$ cat src/rtl/clock_divider_ctrl.sv
// Purpose     : run-time controller for a power-of-two clock prescaler (clk / 2^k, k = 1..STAGES),
//               single synchronous counter, no derived clocks; 50% level output plus tick enable.
// Latency     : cfg accepted in IDLE -> first tick 2^k cycles later; ratio changes land on a period boundary.
// Backpressure: o_cfg_ready drops while a change is pending (PEND) and returns when it is applied.
//
// Ports:
//   i_clk        system clock, rising edge
//   i_rst_n      asynchronous active-low reset
//   i_cfg_valid  host config request valid
//   o_cfg_ready  controller can accept config (transfer = valid & ready)
//   i_cfg_div    requested exponent k
//   i_cfg_run    1 = run divider, 0 = stop after current period
//   o_cfg_err    one-cycle pulse: accepted config had illegal k and was discarded
//   o_div_out    divided level, period 2^k cycles, 50% duty
//   o_tick       one-cycle pulse in the last cycle of each period
//   o_active     high while running or holding a pending change
//   o_cur_div    exponent currently applied
module clock_divider_ctrl #(
  parameter  int STAGES    = 5,
  parameter  int RESET_DIV = 5,
  localparam int DIVW      = $clog2(STAGES + 1)
) (
  input  logic            i_clk,
  input  logic            i_rst_n,
  input  logic            i_cfg_valid,
  output logic            o_cfg_ready,
  input  logic [DIVW-1:0] i_cfg_div,
  input  logic            i_cfg_run,
  output logic            o_cfg_err,
  output logic            o_div_out,
  output logic            o_tick,
  output logic            o_active,
  output logic [DIVW-1:0] o_cur_div
);

  typedef enum logic [1:0] {
    S_IDLE = 2'd0,
    S_RUN  = 2'd1,
    S_PEND = 2'd2
  } state_t;

  state_t              r_state;
  state_t              w_state_nxt;
  logic [STAGES-1:0]   r_cnt;
  logic [DIVW-1:0]     r_cur_div;
  logic [DIVW-1:0]     r_pend_div;
  logic                r_pend_run;
  logic                r_cfg_err;

  logic                w_cfg_ready;
  logic                w_accept;
  logic                w_legal;
  logic                w_good;
  logic [STAGES-1:0]   w_mask;
  logic                w_boundary;
  logic [DIVW-1:0]     w_idx;

  assign w_cfg_ready = (r_state != S_PEND);
  assign w_accept    = i_cfg_valid & w_cfg_ready;
  assign w_legal     = (i_cfg_div != '0) && (i_cfg_div <= DIVW'(STAGES));
  assign w_good      = w_accept & w_legal;

  // Terminal count for the current ratio: low cur_div bits set.
  assign w_mask      = ~({STAGES{1'b1}} << r_cur_div);
  assign w_boundary  = (r_state != S_IDLE) && (r_cnt == w_mask);
  assign w_idx       = r_cur_div - DIVW'(1);

  // State register
  always_ff @(posedge i_clk or negedge i_rst_n) begin
    if (!i_rst_n) begin
      r_state <= S_IDLE;
    end else begin
      r_state <= w_state_nxt;
    end
  end

  // Next-state logic
  always_comb begin
    w_state_nxt = r_state;
    case (r_state)
      S_IDLE: begin
        if (w_good && i_cfg_run) begin
          w_state_nxt = S_RUN;
        end
      end
      S_RUN: begin
        if (w_good) begin
          // A request arriving in the tick cycle is applied right away;
          // anything earlier waits so the current period completes.
          if (w_boundary) begin
            w_state_nxt = i_cfg_run ? S_RUN : S_IDLE;
          end else begin
            w_state_nxt = S_PEND;
          end
        end
      end
      S_PEND: begin
        if (w_boundary) begin
          w_state_nxt = r_pend_run ? S_RUN : S_IDLE;
        end
      end
      default: w_state_nxt = S_IDLE;
    endcase
  end

  // Counter, applied ratio, pending request and error pulse
  always_ff @(posedge i_clk or negedge i_rst_n) begin
    if (!i_rst_n) begin
      r_cnt      <= '0;
      r_cur_div  <= DIVW'(RESET_DIV);
      r_pend_div <= '0;
      r_pend_run <= 1'b0;
      r_cfg_err  <= 1'b0;
    end else begin
      r_cfg_err <= w_accept & ~w_legal;
      case (r_state)
        S_IDLE: begin
          r_cnt <= '0;
          if (w_good) begin
            r_cur_div <= i_cfg_div;
          end
        end
        S_RUN: begin
          // Wrapping at the boundary also restarts the phase for a new ratio.
          r_cnt <= w_boundary ? '0 : r_cnt + STAGES'(1);
          if (w_good) begin
            if (w_boundary) begin
              if (i_cfg_run) begin
                r_cur_div <= i_cfg_div;
              end
            end else begin
              r_pend_div <= i_cfg_div;
              r_pend_run <= i_cfg_run;
            end
          end
        end
        S_PEND: begin
          r_cnt <= w_boundary ? '0 : r_cnt + STAGES'(1);
          if (w_boundary) begin
            if (r_pend_run) begin
              r_cur_div <= r_pend_div;
            end
            r_pend_div <= '0;
            r_pend_run <= 1'b0;
          end
        end
        default: begin
          r_cnt <= '0;
        end
      endcase
    end
  end

  // Outputs, decoded from registered state only
  always_comb begin
    o_cfg_ready = w_cfg_ready;
    o_active    = (r_state != S_IDLE);
    o_tick      = w_boundary;
    o_div_out   = (r_state != S_IDLE) && r_cnt[w_idx];
    o_cur_div   = r_cur_div;
    o_cfg_err   = r_cfg_err;
  end

endmodule
$ cat config.mk
export PLATFORM = asap7
export DESIGN_NAME = clock_divider_ctrl
export DESIGN_NICKNAME = d
export VERILOG_FILES = /design/src/rtl/clock_divider_ctrl.sv
export SDC_FILE = /design/constraint.sdc
export NUM_CORES = 1
export LEC_CHECK = 0
export BUFFER_PORTS_ARGS = -buffer_cell BUFx4_ASAP7_75t_R
export CORE_ASPECT_RATIO = 1.4
export CORE_UTILIZATION = 58
export CORNER = BC
export CTS_CLUSTER_DIAMETER = 5
export DETAILED_ROUTE_END_ITERATION = 16
export PLACE_DENSITY_LB_ADDON = 0.1
export SETUP_SLACK_MARGIN = 10.0
export SYNTH_ARGS = -nofsm -noshare
export SYNTH_HDL_FRONTEND = slang
export SYNTH_SLANG_ARGS = --single-unit
$ cat constraint.sdc
# times in ps, capacitances in fF
create_clock -name i_clk -period 240 [get_ports i_clk]
set_input_delay 12 -clock i_clk [delete_from_list [all_inputs] [get_ports i_clk]]
set_output_delay 12 -clock i_clk [all_outputs]
set_load 3 [all_outputs]
$ cat asap7_excerpts/config.mk
# Some lines of asap7/config.mk
# A value set with ?= is a default, which the design's own settings replace.
export DONT_USE_CELLS          = *x1p*_ASAP7* *xp*_ASAP7*
export DONT_USE_CELLS          += SDF* ICG*
export IO_PLACER_H             ?= M4
export IO_PLACER_V             ?= M5
export MIN_ROUTING_LAYER       ?= M2
export MIN_CLK_ROUTING_LAYER   ?= M4
export MAX_ROUTING_LAYER       ?= M7
$ cat asap7_excerpts/tech.lef
# Some lines of asap7/lef/asap7_tech_1x_201209.lef
LAYER M1
  TYPE ROUTING ;
  DIRECTION VERTICAL ;
  PITCH 0.036 ;
  WIDTH 0.018 ;
END M1
LAYER M2
  TYPE ROUTING ;
  DIRECTION HORIZONTAL ;
  WIDTH 0.018 ;
  PITCH 0.045 0.036 ;
END M2
LAYER M3
  TYPE ROUTING ;
  DIRECTION VERTICAL ;
  PITCH 0.036 ;
  WIDTH 0.018 ;
END M3
LAYER M4
  TYPE ROUTING ;
  DIRECTION HORIZONTAL ;
  PITCH 0.048 ;
  WIDTH 0.024 ;
END M4
LAYER M5
  TYPE ROUTING ;
  DIRECTION VERTICAL ;
  PITCH 0.048 ;
  WIDTH 0.024 ;
END M5
LAYER M6
  TYPE ROUTING ;
  DIRECTION HORIZONTAL ;
  PITCH 0.064 ;
  WIDTH 0.032 ;
END M6
LAYER M7
  TYPE ROUTING ;
  DIRECTION VERTICAL ;
  PITCH 0.064 ;
  WIDTH 0.032 ;
  TYPE ROUTING ;
  DIRECTION VERTICAL ;
END M7
# Some lines of asap7/lef/asap7sc7p5t_28_R_1x_220121a.lef
SITE asap7sc7p5t
  CLASS CORE ;
  SIZE 0.054 BY 0.270 ;
END asap7sc7p5t
$ cat asap7_excerpts/setRC.tcl
# Some lines of asap7/setRC.tcl
# Resistance in kohm and capacitance in fF, per um of wire. Final timing uses extracted values instead.
set_layer_rc -layer M2 -resistance 4.62311E-02 -capacitance 1.84542E-01
set_layer_rc -layer M3 -resistance 3.63251E-02 -capacitance 1.53955E-01
set_layer_rc -layer M4 -resistance 2.03083E-02 -capacitance 1.89434E-01
set_layer_rc -layer M5 -resistance 1.93005E-02 -capacitance 1.71593E-01
set_layer_rc -layer M6 -resistance 1.18619E-02 -capacitance 1.76146E-01
set_layer_rc -layer M7 -resistance 1.25311E-02 -capacitance 1.47030E-01
set_wire_rc -signal -resistance 3.23151E-02 -capacitance 1.73323E-01
set_wire_rc -clock -resistance 5.13971E-02 -capacitance 1.44549E-01
$ cat asap7_excerpts/cells.lib
/* Parts of the Liberty data used for synthesis and timing (excerpt, values as in the source). It
   holds, for a selection of cell families, the type with the most total area after synthesis (run
   1). Some cells of the worst setup path after layout (run 1) are included. Some of that path's
   arcs have their delay table, with only the index points near the path's slews and loads. Where
   several tables fit an arc's edges, the slowest sets its delay; tables that set no delay on this
   path are left out. The other tables are samples, cut to their first index points. All files have
   the units and conditions of the first. Everything else is left out. */
/* asap7/lib/NLDM/asap7sc7p5t_AO_RVT_FF_nldm_211120.lib.gz */
library (asap7sc7p5t_AO_RVT_FF_nldm_211120) {
  delay_model : table_lookup;
  capacitive_load_unit (1,ff);
  leakage_power_unit : "1pW";
  time_unit : "1ps";
  voltage_unit : "1V";
  nom_temperature : 0;
  nom_voltage : 0.77;
  operating_conditions (PVT_0P77V_0C) {
    process : 1;
    temperature : 0;
    voltage : 0.77;
  }
  lu_table_template (delay_template_7x7_x1) {
    variable_1 : input_net_transition;
    variable_2 : total_output_net_capacitance;
  }
  power_lut_template (power_template_7x7_x1) {
    variable_1 : input_transition_time;
    variable_2 : total_output_net_capacitance;
  }
  cell (AO211x2_ASAP7_75t_R) {
    area : 0.23328;
    pin (Y) {
      direction : output;
      function : "(A1 * A2) + (B) + (C)";
      max_capacitance : 92.16;
      timing () {
        related_pin : "A2";
        timing_sense : positive_unate;
        timing_type : combinational;
        cell_rise (delay_template_7x7_x1) {
          index_1 ("10, 20, 40");
          index_2 ("1.44, 2.88, 5.76, 11.52");
          values ( \
            "21.2066, 23.9385, 28.5103, 36.6463", \
            "23.1081, 25.8262, 30.3513, 38.5315", \
            "26.383, 29.1402, 33.7711, 41.9477" \
          );
        }
      }
    }
    pin (A1) {
      direction : input;
      capacitance : 0.99904;
    }
    pin (A2) {
      direction : input;
      capacitance : 0.946684;
    }
    pin (B) {
      direction : input;
      capacitance : 0.903784;
    }
    pin (C) {
      direction : input;
      capacitance : 0.944065;
    }
  }
  cell (AO21x1_ASAP7_75t_R) {
    area : 0.08748;
    leakage_power () {
      value : 82.0151;
    }
    pin (Y) {
      direction : output;
      function : "(A1 * A2) + (B)";
      max_capacitance : 46.08;
      internal_power () {
        related_pin : "B";
        when : "(!A1 * !A2)";
        rise_power (power_template_7x7_x1) {
          index_1 ("5, 10");
          index_2 ("0.72, 1.44");
          values ( \
            "0.124563, 0.130423", \
            "0.118582, 0.123404" \
          );
        }
      }
    }
    pin (A1) {
      direction : input;
      capacitance : 0.620008;
    }
    pin (A2) {
      direction : input;
      capacitance : 0.634173;
    }
    pin (B) {
      direction : input;
      capacitance : 0.634463;
    }
  }
}
/* asap7/lib/NLDM/asap7sc7p5t_INVBUF_RVT_FF_nldm_220122.lib.gz */
library (asap7sc7p5t_INVBUF_RVT_FF_nldm_211120) {
  lu_table_template (delay_template_7x7_x1) {
    variable_1 : input_net_transition;
    variable_2 : total_output_net_capacitance;
  }
  cell (BUFx4_ASAP7_75t_R) {
    area : 0.10206;
    pin (Y) {
      direction : output;
      function : "A";
      max_capacitance : 184.32;
      timing () {
        related_pin : "A";
        timing_sense : positive_unate;
        timing_type : combinational;
        cell_rise (delay_template_7x7_x1) {
          index_1 ("5, 10");
          index_2 ("2.88, 5.76, 11.52");
          values ( \
            "17.9418, 20.6091, 25.1072", \
            "19.4929, 22.2241, 26.7628" \
          );
        }
      }
    }
    pin (A) {
      direction : input;
      capacitance : 0.581966;
    }
  }
  cell (INVx4_ASAP7_75t_R) {
    area : 0.08748;
    pin (Y) {
      direction : output;
      function : "!A";
      max_capacitance : 184.32;
      timing () {
        related_pin : "A";
        timing_sense : negative_unate;
        timing_type : combinational;
        cell_rise (delay_template_7x7_x1) {
          index_1 ("5, 10, 20");
          index_2 ("2.88, 5.76");
          values ( \
            "4.96715, 6.92982", \
            "6.37304, 8.66203", \
            "8.36715, 11.3592" \
          );
        }
      }
    }
    pin (A) {
      direction : input;
      capacitance : 2.5933;
    }
  }
}
/* asap7/lib/NLDM/asap7sc7p5t_OA_RVT_FF_nldm_211120.lib.gz */
library (asap7sc7p5t_OA_RVT_FF_nldm_211120) {
  lu_table_template (delay_template_7x7_x1) {
    variable_1 : input_net_transition;
    variable_2 : total_output_net_capacitance;
  }
  cell (OA221x2_ASAP7_75t_R) {
    area : 0.23328;
    leakage_power () {
      value : 151.408;
    }
    pin (Y) {
      direction : output;
      function : "(A1 * B1 * C) + (A1 * B2 * C) + (A2 * B1 * C) + (A2 * B2 * C)";
      max_capacitance : 92.16;
    }
    pin (A1) {
      direction : input;
      capacitance : 0.961795;
    }
    pin (A2) {
      direction : input;
      capacitance : 1.02501;
    }
    pin (B1) {
      direction : input;
      capacitance : 0.942725;
    }
    pin (B2) {
      direction : input;
      capacitance : 1.00898;
    }
    pin (C) {
      direction : input;
      capacitance : 0.985599;
    }
  }
  cell (OAI21x1_ASAP7_75t_R) {
    area : 0.11664;
    pin (Y) {
      direction : output;
      function : "(!A1 * !A2) + (!B)";
      max_capacitance : 46.08;
      timing () {
        related_pin : "A2";
        timing_sense : negative_unate;
        timing_type : combinational;
        cell_rise (delay_template_7x7_x1) {
          index_1 ("5, 10");
          index_2 ("0.72, 1.44");
          values ( \
            "7.62249, 9.5004", \
            "8.79694, 10.7015" \
          );
        }
      }
    }
    pin (A1) {
      direction : input;
      capacitance : 1.23921;
    }
    pin (A2) {
      direction : input;
      capacitance : 1.07892;
    }
    pin (B) {
      direction : input;
      capacitance : 1.37889;
    }
  }
}
/* asap7/lib/NLDM/asap7sc7p5t_SIMPLE_RVT_FF_nldm_211120.lib.gz */
library (asap7sc7p5t_SIMPLE_RVT_FF_nldm_250407) {
  lu_table_template (delay_template_7x7) {
    variable_1 : input_net_transition;
    variable_2 : total_output_net_capacitance;
  }
  cell (AND3x1_ASAP7_75t_R) {
    area : 0.08748;
    cell_leakage_power : 64.4823;
    leakage_power () {
      value : 64.4823;
    }
    pin (Y) {
      direction : output;
      function : "(A * B * C)";
      max_capacitance : 46.08;
    }
    pin (A) {
      direction : input;
      capacitance : 0.653322;
    }
    pin (B) {
      direction : input;
      capacitance : 0.612447;
    }
    pin (C) {
      direction : input;
      capacitance : 0.645417;
    }
  }
  cell (NAND2x1_ASAP7_75t_R) {
    area : 0.08748;
    cell_leakage_power : 73.0228;
    leakage_power () {
      value : 73.0228;
    }
    pin (Y) {
      direction : output;
      function : "(!A) + (!B)";
      max_capacitance : 46.08;
    }
    pin (A) {
      direction : input;
      capacitance : 1.07898;
    }
    pin (B) {
      direction : input;
      capacitance : 1.08055;
    }
  }
  cell (NAND2x2_ASAP7_75t_R) {
    area : 0.1458;
    pin (Y) {
      direction : output;
      function : "(!A) + (!B)";
      max_capacitance : 92.16;
      timing () {
        related_pin : "A";
        timing_sense : negative_unate;
        timing_type : combinational;
        cell_fall (delay_template_7x7) {
          index_1 ("10, 20, 40");
          index_2 ("2.88, 5.76, 11.52, 23.04");
          values ( \
            "8.15721, 11.1602, 17.0432, 28.7303", \
            "9.50071, 12.9205, 19.0294, 30.757", \
            "11.3247, 15.4334, 22.4071, 34.7201" \
          );
        }
      }
    }
    pin (A) {
      direction : input;
      capacitance : 2.09909;
    }
    pin (B) {
      direction : input;
      capacitance : 2.22176;
    }
  }
  cell (XNOR2x2_ASAP7_75t_R) {
    area : 0.16038;
    pin (Y) {
      direction : output;
      function : "(A * B) + (!A * !B)";
      max_capacitance : 92.16;
      timing () {
        related_pin : "A";
        timing_sense : negative_unate;
        timing_type : combinational;
        when : "!B";
        cell_fall (delay_template_7x7) {
          index_1 ("40, 80");
          index_2 ("1.44, 2.88");
          values ( \
            "31.4746, 34.0404", \
            "35.9253, 38.4857" \
          );
        }
      }
    }
    pin (A) {
      direction : input;
      capacitance : 1.08224;
    }
    pin (B) {
      direction : input;
      capacitance : 1.01434;
    }
  }
}
/* asap7/lib/NLDM/asap7sc7p5t_SEQ_RVT_FF_nldm_220123.lib */
library (asap7sc7p5t_SEQ_RVT_FF_nldm_220123) {
  lu_table_template (delay_template_7x7) {
    variable_1 : input_net_transition;
    variable_2 : total_output_net_capacitance;
  }
  power_lut_template (passive_power_template_7x1) {
    variable_1 : input_transition_time;
  }
  cell (DFFASRHQNx1_ASAP7_75t_R) {
    area : 0.37908;
    leakage_power () {
      value : 190.671;
    }
    pin (QN) {
      direction : output;
      function : "IQN";
      max_capacitance : 46.08;
      timing () {
        related_pin : "CLK";
        timing_sense : non_unate;
        timing_type : rising_edge;
        cell_rise (delay_template_7x7) {
          index_1 ("5, 10, 20, 40");
          index_2 ("5.76, 11.52");
          values ( \
            "55.9834, 72.4464", \
            "57.5094, 74.0094", \
            "60.2201, 76.7139", \
            "64.1477, 80.6348" \
          );
        }
      }
    }
    pin (CLK) {
      direction : input;
      capacitance : 0.503152;
      internal_power () {
        when : "(!D * !RESETN * !SETN * !QN)";
        rise_power (passive_power_template_7x1) {
          index_1 ("5, 10");
          values ( \
            "0.3345, 0.32966" \
          );
        }
      }
    }
    pin (D) {
      direction : input;
      capacitance : 0.623429;
    }
    pin (RESETN) {
      direction : input;
      capacitance : 0.802909;
    }
    pin (SETN) {
      direction : input;
      capacitance : 1.16446;
    }
    ff (IQN,IQNN) {
      clear : "!SETN";
      clocked_on : "CLK";
      next_state : "!D";
      preset : "!RESETN";
    }
  }
}
Word-level counts from Yosys, hierarchy flattened

Cells that the tools add are included.

Register bits after elaboration: 15
Input port bits: 7
Output and inout bits: 8
Word-level logic and storage cells: 67

Add/sub/neg operators: 2
Magnitude comparators: 2
Equality and inequality tests: 12
Shifts and indexed selects: 1
Multiplexer cells: 26
Bitwise gates (word level): 5
Reduce and logical (&&, ||, !) cells: 13

Operator list:

| operator                                                             | number |
|---|---|
| 3-bit 2-to-1 mux                                                     | 9 |
| 2-bit inequality test, second input constant                         | 9 |
| 5-bit 2-to-1 mux                                                     | 2 |
| 3-bit one-hot mux with 3 select lines                                | 1 |
| 2-bit 2-to-1 mux                                                     | 4 |
| 7-bit AND reduction                                                  | 1 |
| 1-bit 2-to-1 mux                                                     | 6 |
| 2-bit one-hot mux with 3 select lines                                | 1 |
| 3-bit one-hot mux with 2 select lines                                | 1 |
| 3-bit nonzero test                                                   | 2 |
| 5-bit by 1-bit adder with 5-bit output, second input constant        | 1 |
| 5-bit == test                                                        | 1 |
| 5-bit NOT                                                            | 1 |
| 5-bit by 3-bit << shifter with 5-bit output, first input constant    | 1 |
| 1-bit logical AND                                                    | 4 |
| 3-bit by 4-bit < comparator with 1-bit output, second input constant | 1 |
| 4-bit AND reduction                                                  | 1 |
| 2-bit nonzero test                                                   | 2 |
| 1-bit AND                                                            | 3 |
| 1-bit binary-select mux with 3-bit select                            | 1 |
| 3-bit <= comparator, second input constant                           | 1 |
| 3-bit AND reduction                                                  | 1 |
| 3-bit by 1-bit subtractor with 3-bit output, second input constant   | 1 |
| 2-bit by 1-bit == test with 1-bit output, second input constant      | 1 |
| other kinds (5)                                                      | 5 |

Longest topological paths before layout

Gate-level depths: netlist (run 1).

Depth after elaboration: 7
Gate-level depth with buffers: 8
Mapped depth without buffers: 7

Least setup slack after synthesis (run 1)

OpenSTA, ideal clock, no wires.

Kind: reg2reg
From: register r_state[1]
To: register r_cur_div[0], in the netlist o_cur_div[0]
Setup time: 14.7 ps
Data arrival time: 193.2 ps
Required time: 225.3 ps
Setup slack: 32.1 ps
Stages on the path, launching flop included: 8
Path buffers: 0
Cells stage by stage: DFFASRHQNx1 > INVx5 > AND2x4 > INVx5 > AND4x1 > AO32x1 > AO21x1 > OA21x2

Word-level cells in the longest chain between the ends: 5

RTL lines:

| what                            | RTL line | RTL |
|---|---|---|
| from (decl)                     | 42       | `state_t r_state;` |
| from (signal assigned)          | 73       | `r_state <= w_state_nxt;` |
| 2-bit inequality test *         | 58       | `assign w_cfg_ready = (r_state != S_PEND);` |
| net o_cfg_ready                 | 26       | `output logic o_cfg_ready,` |
| 1-bit AND *                     | 59       | `assign w_accept = i_cfg_valid & w_cfg_ready;` |
| 1-bit AND *                     | 61       | `assign w_good = w_accept & w_legal;` |
| 2-bit inequality test (no line) | n/a      |  |
| 7-bit AND reduction (no line) * | n/a      |  |
| to (signal assigned)            | 110      | `r_cur_div <= DIVW'(RESET_DIV);` |
| to (signal assigned)            | 120      | `r_cur_div <= i_cfg_div;` |
| to (signal assigned)            | 129      | `r_cur_div <= i_cfg_div;` |
| to (decl)                       | 45       | `logic [DIVW-1:0] r_cur_div;` |

The timed path passes the listed nets; every way through them passes the cells marked *.
A chain may end at the register's enable or synchronous reset.

Final worst setup path (run 1)

From: register r_cur_div[0], in the netlist o_cur_div[0]
To: output o_tick

Word-level cells in the longest chain between the ends: 4

RTL lines:

| what                                        | RTL line | RTL |
|---|---|---|
| 5-bit by 3-bit << shifter with 5-bit output | 64       | `assign w_mask = ~({STAGES{1'b1}} << r_cur_div);` |
| 5-bit NOT                                   | 64       |  |
| 5-bit == test                               | 65       | `assign w_boundary = (r_state != S_IDLE) && (r_cnt == w_mask);` |
| 1-bit logical AND                           | 65       |  |
| to (decl)                                   | 31       | `output logic o_tick,` |

Every way passes these cells.

Use of the excerpt's cells after synthesis (run 1)

Instances and area:

| cell type        | number | area of all instances (um2) |
|---|---|---|
| DFFASRHQNx1      | 15     | 5.686 |
| AO21x1           | 11     | 0.962 |
| OA221x2          | 4      | 0.933 |
| AND3x1           | 10     | 0.875 |
| OAI21x1          | 6      | 0.700 |
| NAND2x1          | 7      | 0.612 |
| XNOR2x2          | 3      | 0.481 |
| NAND2x2          | 2      | 0.292 |
| AO211x2          | 1      | 0.233 |
| INVx4            | 1      | 0.087 |
| other types (23) | 59     | 5.526 |
| all cells        | 119    | 16.388 |

Cell delays on the worst setup path of the routed design (run 1)

Loads are pin plus wire capacitance. Wire resistance can move a delay away from a plain table lookup.

Kind: reg2out
Clock arrival at the launching flip-flop: 31.8 ps

Arcs:

| cell type   | timing arc | edges        | input wire delay (ps) | input slew (ps) | fanout | load (fF) | cell delay (ps) |
|---|---|---|---|---|---|---|---|
| DFFASRHQNx1 | CLK -> QN  | rise -> rise | 0.0                   | 19.4            | 9      | 7.88      | 65.3 |
| XNOR2x2     | A -> Y     | rise -> fall | 1.7                   | 58.7            | 1      | 1.22      | 33.1 |
| OAI21x1     | A2 -> Y    | fall -> rise | 0.1                   | 8.9             | 1      | 1.19      | 9.7 |
| AO211x2     | A2 -> Y    | rise -> rise | 0.1                   | 16.9            | 3      | 3.94      | 26.6 |
| NAND2x2     | A -> Y     | rise -> fall | 0.7                   | 17.5            | 5      | 6.52      | 13.1 |
| INVx4       | A -> Y     | fall -> rise | 0.4                   | 19.7            | 3      | 2.63      | 8.0 |
| BUFx4       | A -> Y     | rise -> rise | 0.2                   | 9.3             | 1      | 3.16      | 19.5 |

Data arrival time: 210.6 ps
Required time: 228.0 ps
Setup slack: 17.4 ps

==> run summary, run 1 <==
worst path cell trace: XNOR2x2 -> OAI21x1 -> AO211x2 -> NAND2x2 -> INVx4 -> BUFx4
Filler cells: 134
Crit path arrival time: 211 ps
Syn-to-layout area delta: 24.6%
First-pass DRT Iterations: 2
Vias/cell: 6.04
Iter 0 DRT Violations: 13
maximum VDD drop: 12.6 mV
grt total ovfl: 0
fin nets: 166
per-cell routed wire length: 1.49 um
Critical Path Start Type: flop
crit end category: output port
worst slew pin tran: 58.7 ps
Leakage: 0.0110 uW
Cells after Synth: 119
Slowest cell on crit path: DFFASRHQNx1
first-pass GRT wire length: 501 um
non-filler cells, final: 202
largest area contributor in the netlist: DFFASRHQNx1
main flop type after synthesis: DFFASRHQNx1
post-DP HPWL: 240 um
min cycle time layout: 223 ps
outcome: complete, no violations
post-synthesis simple-gate area fraction: 0.226
Synth Cell Area: 16.4 um2
Worst Path Class, Setup: flop to output port
design area: 20.4 um2
relative slew slack: 0.817
worst skew pair latency: 32 ps
Antenna Nets Post-Route: 0
Die Footprint: 53.8 um2
DRC Markers: 0
combinational share of power: 0.666
post-synthesis register bit count: 15
# port buffers: 14
top area cells in the synthesized netlist: DFFASRHQNx1 (35%), AO21x1 (5.9%), OA221x2 (5.7%)
Worst Path Required: 228 ps
CTS-repair resized insts: 0
CP max stage delay: 65 ps
YS warnings: 1
Tot GR Track Use: 0.0736
XOR/XNOR Fraction of Synth Area: 0.0400
RePlAce Congestion: 0.486
worst hold path type: input pin to flop
final count of hold timing violations: 0
Core ar.: 26.3 um2
clk buf depth: 2
total number of vias: 1221
clk slew on worst S/H paths: 19 ps
# diodes: 0
Routed WL: 301 um
unrepaired setup endpoints after global routing: no
die span in x: 6.49 um
hold path cells: 2
Synth top area share: 0.347
sequential share of power: 0.255
clock share of power: 0.079
Max-Cap Viols: 0
TritonCTS clock tree: done
adder-cell area share of the yosys netlist: 0
Top-Level Pins: 15
DP Area: 19.4 um2
switch share: 0.423
Setup TNS: 0 ps
vias in the first global route: 1190
Final Cycle Share: 0.928
Placed Cells: 191
number of library cell types mapped by synthesis: 33
CTS H-Tree Depth: 1
Starting Density: 0.623
fraction of registers with async set/reset: 1.00
most frequent cells after synthesis: DFFASRHQNx1 (15), INVx1 (13), AO21x1 (11)
Final Slew Violations: 0
Int Power: 383 uW
most numerous cell in the Yosys netlist: DFFASRHQNx1
Seq/Total Area, Yosys: 0.347
worst r2r path cells: 7
NetSw: 280 uW
post-synthesis compound-gate area fraction: 0.286
worst-path fanout max: 9
fmax: 4490 MHz
Chip Height: 8.29 um
final clock skew: 2.18 ps
Syn Area/Cell: 0.138 um2
Inserted Clock Buffers: 3
CTS root buf: BUFx2
FP Rows: 22
Finish-stage setup viols: 0
clk sinks: 15
hold slack: 4.60 ps
share of layout cells above drive strength 1: 0.418
largest family of logic cells by synthesized area: compound AO/OA/AOI/OAI gates
largest net degree at the start of global routing: 16
pwr/cell area: 32400 mW/mm2
-- final cells by class --
cell class / instances / area, um2 / area share
Tap cell: 44 / 1.28 / 0.0628
Sequential cell: 15 / 5.69 / 0.278
Timing Repair Buffer: 26 / 2.55 / 0.125
Tie cell: 15 / 0.656 / 0.0321
Inverter: 17 / 0.919 / 0.0450
Multi-Input combinational cell: 81 / 9.04 / 0.443
Clock buffer: 4 / 0.292 / 0.0143
-- cell usage in the layout (no fill, tap or decap), types with 2 or more instances in the layout --
cell and instances:
NAND2x2 2, AND4x1 2, BUFx3 7, AND3x1 10, TIEHIx1 15, BUFx4 14, AND2x4 2, OR3x1 2
DFFASRHQNx1 15, OA21x2 6, BUFx2 7, INVx1 13, INVx5 2, OAI21x1 6, BUFx6f 2, OR2x2 2
NOR2x1 6, XNOR2x2 3, NAND2x1 7, OA211x2 4, AO21x1 11, OA221x2 4, AO32x1 2, AND2x2 4
-- state kept, by name (all words and copies together), names as in the netlist --
signal and flops:
o_cfg_err 1, r_pend_div 3, o_cur_div 3, r_state 2, r_pend_run 1, r_cnt 5
-- kinds of logic (layout without fill, tap and decap cells) --
group                     after synthesis  in the layout
DFF                                    15             15
and+or+nand+nor                        39             39
other                                   1             15
buffers and inverters                  22             47
AOI/OAI and AO/OA                      38             38
xor gates and xnor gates                4              4
-- stage by stage --
stage          total power, uW   util  setup WS, ps
2_1_floorplan              532      -          32.1
3_3_place_gp               577  0.739          23.2
3_5_place_dp               584  0.739          20.5
4_1_cts                    654  0.771          15.7
5_1_grt                    683  0.777          12.8
6_report                   663  0.777          17.4
-- worst paths after layout --
path,start,end,slack (ps)
setup / recovery,o_cur_div[0],o_tick,17
hold / removal,i_cfg_div[0],r_pend_div[0],5
setup reg to reg,r_state[1],o_cur_div[1],31
hold reg to reg,r_cnt[0],r_cnt[0],52
max in group asynchronous,i_rst_n,o_cur_div[0],200
min in group asynchronous,i_rst_n,r_pend_div[2],12
-- routing by layer --
| metal | vias up | track usage | wire length [um] |
|---|---|---|---|
| M1 | 470 | - | - |
| M2 | 686 | 0.126 | 95 |
| M3 | 53 | 0.175 | 175 |
| M4 | 12 | 0.0180 | 17 |
| M5 | 0 | 0.0355 | 13 |
| M6 | 0 | 0 | 0 |
| M7 | - | 0 | 0 |
-- power groups by stage --
stage               Combinational (uW)  Clock, uW  Sequential [uW]
finish                             441       52.2              169
global route                       456       55.2              171
CTS                                425       53.1              176
detailed placement                 402          0              182
global placement                   396          0              181
floorplan                          369          0              164
-- worst max-delay path: cells and delay by family (launching register included) --
family | cells | cell delay (ps)
XOR/XNOR | 1 | 33
buffers and inverters | 2 | 27
flip-flops | 1 | 65
AND/OR/NAND/NOR | 1 | 13
AO/OA/AOI/OAI | 2 | 36
-- what timing repair did --
item | 4_1_cts | 5_1_grt
hold buffers | 3 | 0
hold endpoints to repair | 16 | 0
setup buffers | 3 | 1
endpoints found under the setup margin | 1 | 1
Note: power is estimated with default switching activity, not from simulation.
==> run 2, diff against run 1 <==
--- a/config.mk
+++ b/config.mk
@@ -7,11 +7,13 @@
 export LEC_CHECK = 0
 export BUFFER_PORTS_ARGS = -buffer_cell BUFx4_ASAP7_75t_R
 export CORE_ASPECT_RATIO = 1.4
+export CORE_MARGIN = 1.2
 export CORE_UTILIZATION = 58
 export CORNER = BC
 export CTS_CLUSTER_DIAMETER = 5
 export DETAILED_ROUTE_END_ITERATION = 16
 export PLACE_DENSITY_LB_ADDON = 0.1
+export RECOVER_POWER = 100
 export SETUP_SLACK_MARGIN = 10.0
 export SYNTH_ARGS = -nofsm -noshare
 export SYNTH_HDL_FRONTEND = slang
==> run 2 against run 1 <==
Total power decreased by 1.6%. Worst setup slack got worse by 6.2 ps. Final area decreased by 0.93%. Non-clock buffer count increased by 1.
==> run summary, run 2 (same netlist as run 1, synthesis figures left out) <==
worst reg2reg setup slack: 12 ps (-19 ps)
Setup TNS: 0 ps (unchanged)
# port buffers: 14 (unchanged)
vias in the first global route: 1210 (+1.7%)
Crit Reg-Reg Endpoint: o_cur_div[2]
FP Rows: 22 (unchanged)
M4 Wirelength: 21 um (+24%)
Routed WL: 302 um (+0.33%)
unrepaired setup endpoints after global routing: no
Worst Path Class, Setup: flop to output port
CP max stage delay: 65 ps (about the same)
share of layout cells above drive strength 1: 0.409 (-0.00892)
largest net degree at the start of global routing: 16 (unchanged)
CTS-repair resized insts: 0 (unchanged)
CTS root buf: BUFx2
per-cell routed wire length: 1.49 um (-0.16%)
worst path cell trace: XNOR2x2 -> OAI21x1 -> AO211x2 -> NAND2x2 -> INVx1 -> BUFx4
WL M2: 92 um (-3.2%)
Top-Level Pins: 15 (unchanged)
pwr/cell area: 32200 mW/mm2 (-0.71%)
final clock skew: 2.90 ps (+0.720 ps)
Final Slew Violations: 0 (unchanged)
die span in x: 6.89 um (+6.2%)
Max Used Layer: M5
Tot GR Track Use: 0.0667 (-0.00691)
First-pass DRT Iterations: 2 (unchanged)
CTS H-Tree Depth: 1 (unchanged)
Worst Hold Path EP: r_pend_run
worst hold start: i_cfg_run
DP Area: 19.4 um2 (unchanged)
maximum VDD drop: 13.2 mV (+5.0%)
Final Cycle Share: 0.954 (+0.0259)
Antenna Nets Post-Route: 0 (unchanged)
fin nets: 167 (+0.60%)
design area: 20.2 um2 (-0.93%)
wire length on M3: 174 um (-0.57%)
Chip Height: 8.69 um (+4.8%)
DRC Markers: 0 (unchanged)
fmax: 4370 MHz (-2.7%)
post-DP HPWL: 242 um (+0.88%)
Vias/cell: 5.85 (-3.2%)
# diodes: 0 (unchanged)
first-pass GRT wire length: 523 um (+4.4%)
worst r2r path cells: 7 (unchanged)
most frequent cells in the layout: INVx1 (15), DFFASRHQNx1 (15), TIEHIx1 (15)
clk buf depth: 2 (unchanged)
reg2reg start: r_state[1]
crit end category: output port
Biggest register: r_cnt
post-layout util: 0.769 (-0.00721)
Max-Cap Viols: 0 (unchanged)
Core ar.: 26.3 um2 (unchanged)
Slowest cell on crit path: DFFASRHQNx1
worst skew pair latency: 32 ps (about the same)
worst slew pin tran: 62.4 ps (+3.76 ps)
grt total ovfl: 0 (unchanged)
hold path cells: 2 (unchanged)
Finish-stage setup viols: 0 (unchanged)
relative slew slack: 0.805 (-0.0117)
clk slew on worst S/H paths: 20 ps (about the same)
final count of hold timing violations: 0 (unchanged)
Iter 0 DRT Violations: 9 (-4)
Starting Density: 0.623 (unchanged)
TritonCTS clock tree: done
outcome: complete, no violations
max reg flops: 5 (unchanged)
Worst Path Required: 228 ps (about the same)
Leakage: 0.0107 uW (-2.8%)
clk sinks: 15 (unchanged)
total number of vias: 1188 (-2.7%)
Critical Path Start Type: flop
Crit path arrival time: 217 ps (+6 ps)
Inserted Clock Buffers: 3 (unchanged)
worst-path fanout max: 9 (unchanged)
Die Footprint: 59.9 um2 (+11%)
Syn-to-layout area delta: 23.5%
worst hold path type: input pin to flop
RePlAce Congestion: 0.485 (-0.39%)
min cycle time layout: 229 ps (+6.21 ps)
[run 2: cell count changes in the layout (fill, tap and decap cells not counted)]
cell and change:
INVx4 -1, BUFx6f -1, AND2x4 -1, INVx5 -1, BUFx3 -2, AND2x2 +1, INVx1 +2, BUFx2 +4
[run 2: final cells by class]
| class | instances | area (um2) |
|---|---|---|
| clock buffers | 4 | 0.292 |
| well taps | 44 | 1.28 |
| inverters | 17 | 0.816 |
| fillers | 133 | 6.07 |
| multi-input cells | 81 | 8.98 |
| flip-flops and latches | 15 | 5.69 |
| repair buffers | 27 | 2.52 |
| tie cells | 15 | 0.656 |
[run 2: layer usage]
layer / GRT usage / vias up
M7: 0 / -
M4: 0.0183 / 11
M6: 0 / 0
M3: 0.163 / 60
M2: 0.109 / 645
M5: 0.0291 / 0
M1: - / 472
[run 2: metrics by stage]
step           instances  total power, uW  setup slack, ps  hold slack [ps]
5_1_grt              203              676             5.66             3.20
2_1_floorplan        133              532             32.1            -13.8
4_1_cts              203              662             15.9             4.54
3_5_place_dp         191              584             22.2             21.1
3_3_place_gp         191              577             23.5             21.3
6_report             203              652             11.1             4.26
[run 2: worst max path at each step]
stage / slack, ps / cells past startpoint / end / start
after global placement: 23 / 6 / r_pend_div[0] / o_cur_div[2]
after CTS: 16 / 8 / o_div_out / o_cur_div[1]
after global routing: 6 / 6 / o_tick / o_cur_div[0]
after detailed placement: 22 / 6 / r_pend_div[1] / o_cur_div[2]
final: 11 / 6 / o_tick / o_cur_div[0]
after floorplan: 32 / 7 / o_cur_div[0] / r_state[1]
[run 2: power by group]
part / switching, uW / leakage, uW / internal (uW)
registers: 34.3 / 0.00163 / 131
logic: 213 / 0.00890 / 222
clock network: 29.3 / 0.000174 / 22.2
total: 277 / 0.0107 / 375
[run 2: timing repair]
action,4_1_cts,5_1_grt
hold buffers,3,0
hold endpoints to repair,16,0
endpoints found under the setup margin,2,0
setup buffers,5,0
[run 2: critical path: cells and delay by family, from the launching register on]
kind | cells | cell delay [ps]
AOI/OAI and AO/OA | 2 | 36
xor gates and xnor gates | 1 | 33
buffers and inverters | 2 | 36
DFF | 1 | 65
and+or+nand+nor | 1 | 11
==> run 3, diff against run 2 <==
--- a/config.mk
+++ b/config.mk
@@ -12,7 +12,7 @@
 export CORNER = BC
 export CTS_CLUSTER_DIAMETER = 5
 export DETAILED_ROUTE_END_ITERATION = 16
-export PLACE_DENSITY_LB_ADDON = 0.1
+export PLACE_DENSITY = 0.89
 export RECOVER_POWER = 100
 export SETUP_SLACK_MARGIN = 10.0
 export SYNTH_ARGS = -nofsm -noshare
==> run 3 against run 2 <==
Clock-buffer cell count is the same. Critical endpoint is now o_cur_div[2]. Worst hold slack about the same. Highest routed layer unchanged. Flip-flop and latch count stayed put. Register-to-register slack barely moved. Critical path type is now flop to flop. Critical path depth rose by 1.
==> run summary, run 3 (same netlist as run 1, synthesis figures left out) <==
outcome: complete, no violations
grt total ovfl: 0 (unchanged)
Vias/cell: 6.06 (+3.6%)
Tot GR Track Use: 0.0648 (-0.00191)
TritonCTS clock tree: done
share of layout cells above drive strength 1: 0.413 (+0.00369)
Biggest register: r_cnt
Iter 0 DRT Violations: 27 (+18)
crit end category: flop
Crit path arrival time: 247 ps (+31 ps)
# port buffers: 14 (unchanged)
Leakage: 0.0110 uW (+2.7%)
Worst Path Required: 261 ps (+33 ps)
design area: 20.4 um2 (+0.72%)
Worst Path Class, Setup: flop to flop
pwr/cell area: 31900 mW/mm2 (-0.83%)
final count of hold timing violations: 0 (unchanged)
clk slew on worst S/H paths: 19 ps (about the same)
Filler cells: 139 (+4.5%)
RePlAce Congestion: 0.511 (+5.4%)
per-cell routed wire length: 1.50 um (+0.83%)
Placed Cells: 192 (+0.52%)
Finish-stage setup viols: 0 (unchanged)
Final Slew Violations: 0 (unchanged)
non-filler cells, final: 204 (+0.49%)
FP Rows: 22 (unchanged)
worst skew pair latency: 32 ps (about the same)
vias in the first global route: 1174 (-3.0%)
Routed WL: 306 um (+1.3%)
Critical Path Start Type: flop
clk sinks: 15 (unchanged)
CTS H-Tree Depth: 1 (unchanged)
post-DP HPWL: 237 um (-2.3%)
DRC Markers: 0 (unchanged)
worst hold path type: input pin to flop
Core ar.: 26.3 um2 (unchanged)
First-pass DRT Iterations: 2 (unchanged)
# diodes: 0 (unchanged)
maximum VDD drop: 12.5 mV (-5.4%)
Syn-to-layout area delta: 24.4%
CTS root buf: BUFx2
largest net degree at the start of global routing: 16 (unchanged)
max reg flops: 5 (unchanged)
Chip Height: 8.69 um (unchanged)
unrepaired setup endpoints after global routing: no
Setup WS post-layout: 13.6 ps (+2.44 ps)
most frequent cells in the layout: INVx1 (15), DFFASRHQNx1 (15), TIEHIx1 (15)
Inserted Clock Buffers: 3 (unchanged)
pre-CTS WS: 27.4 ps (+5.18 ps)
clk buf depth: 2 (unchanged)
worst slew pin tran: 65.5 ps (+3.06 ps)
post-layout util: 0.775 (+0.00554)
relative slew slack: 0.795 (-0.00955)
die span in x: 6.89 um (unchanged)
first-pass GRT wire length: 505 um (-3.4%)
DP Area: 19.5 um2 (+0.45%)
Starting Density: 0.623 (unchanged)
fmax: 4420 MHz (+1.1%)
Setup TNS: 0 ps (unchanged)
total number of vias: 1237 (+4.1%)
Die Footprint: 59.9 um2 (unchanged)
fin nets: 168 (+0.60%)
worst-path fanout max: 8 (-1)
Max-Cap Viols: 0 (unchanged)
min cycle time layout: 226 ps (-2.44 ps)
Top-Level Pins: 15 (unchanged)
Antenna Nets Post-Route: 0 (unchanged)
final clock skew: 2.38 ps (-0.524 ps)
Final Cycle Share: 0.943 (-0.0102)
## run 3: where the power goes
part	internal (uW)	switching [uW]
Sequential	131	46.5
Combinational	221	201
Clock	22.2	29.8
Total	374	277
## run 3: timing repair
item	CTS	global route
pin swaps	0	2
resized for setup	0	1
hold buffers	3	0
endpoints found under the setup margin	1	1
endpoints found under the hold margin	16	0
setup buffers	2	3
## run 3: metal layers
layer	vias up	global-route usage	wire, um
M1	474	-	-
M2	672	0.116	94
M3	79	0.155	176
M4	12	0.0143	24
M5	0	0.0263	10
M6	0	0	0
M7	-	0	0
## run 3: stage by stage
| step | power (uW) | hold WS (ps) |
|---|---|---|
| 2_1_floorplan | 532 | -13.8 |
| 3_3_place_gp | 582 | 21.6 |
| 3_5_place_dp | 587 | 21.4 |
| 4_1_cts | 651 | 4.28 |
| 5_1_grt | 675 | 2.64 |
| 6_report | 651 | 4.30 |
## run 3: worst paths after layout
| check | to | cells after the start | slack (ps) | start |
|---|---|---|---|---|
| max | o_cur_div[2] | 7 | 14 | o_cur_div[2] |
| min | r_pend_div[0] | 2 | 4 | i_cfg_div[0] |
| max reg2reg | o_cur_div[2] | 7 | 14 | o_cur_div[2] |
| min reg2reg | r_cnt[0] | 2 | 53 | r_cnt[0] |
| max in group asynchronous | o_cur_div[2] | 3 | 202 | i_rst_n |
| min in group asynchronous | r_pend_div[0] | 3 | 10 | i_rst_n |
## run 3: final cells by class
class / count / area (um2) / area share
Tap cell: 44 / 1.28 / 0.0629
Timing Repair Buffer: 28 / 2.58 / 0.127
Clock buffer: 4 / 0.292 / 0.0143
Tie cell: 15 / 0.656 / 0.0322
Inverter: 17 / 0.846 / 0.0415
Multi-Input combinational cell: 81 / 9.04 / 0.443
Sequential cell: 15 / 5.69 / 0.279
## run 3: worst max-delay path, stage by stage (launching register included)
cell and delay, ps:
DFFASRHQNx1 65, INVx1 26, OA211x2 27, OA21x2 21
BUFx2 16, AO21x1 22, NAND2x1 18, OA21x2 19
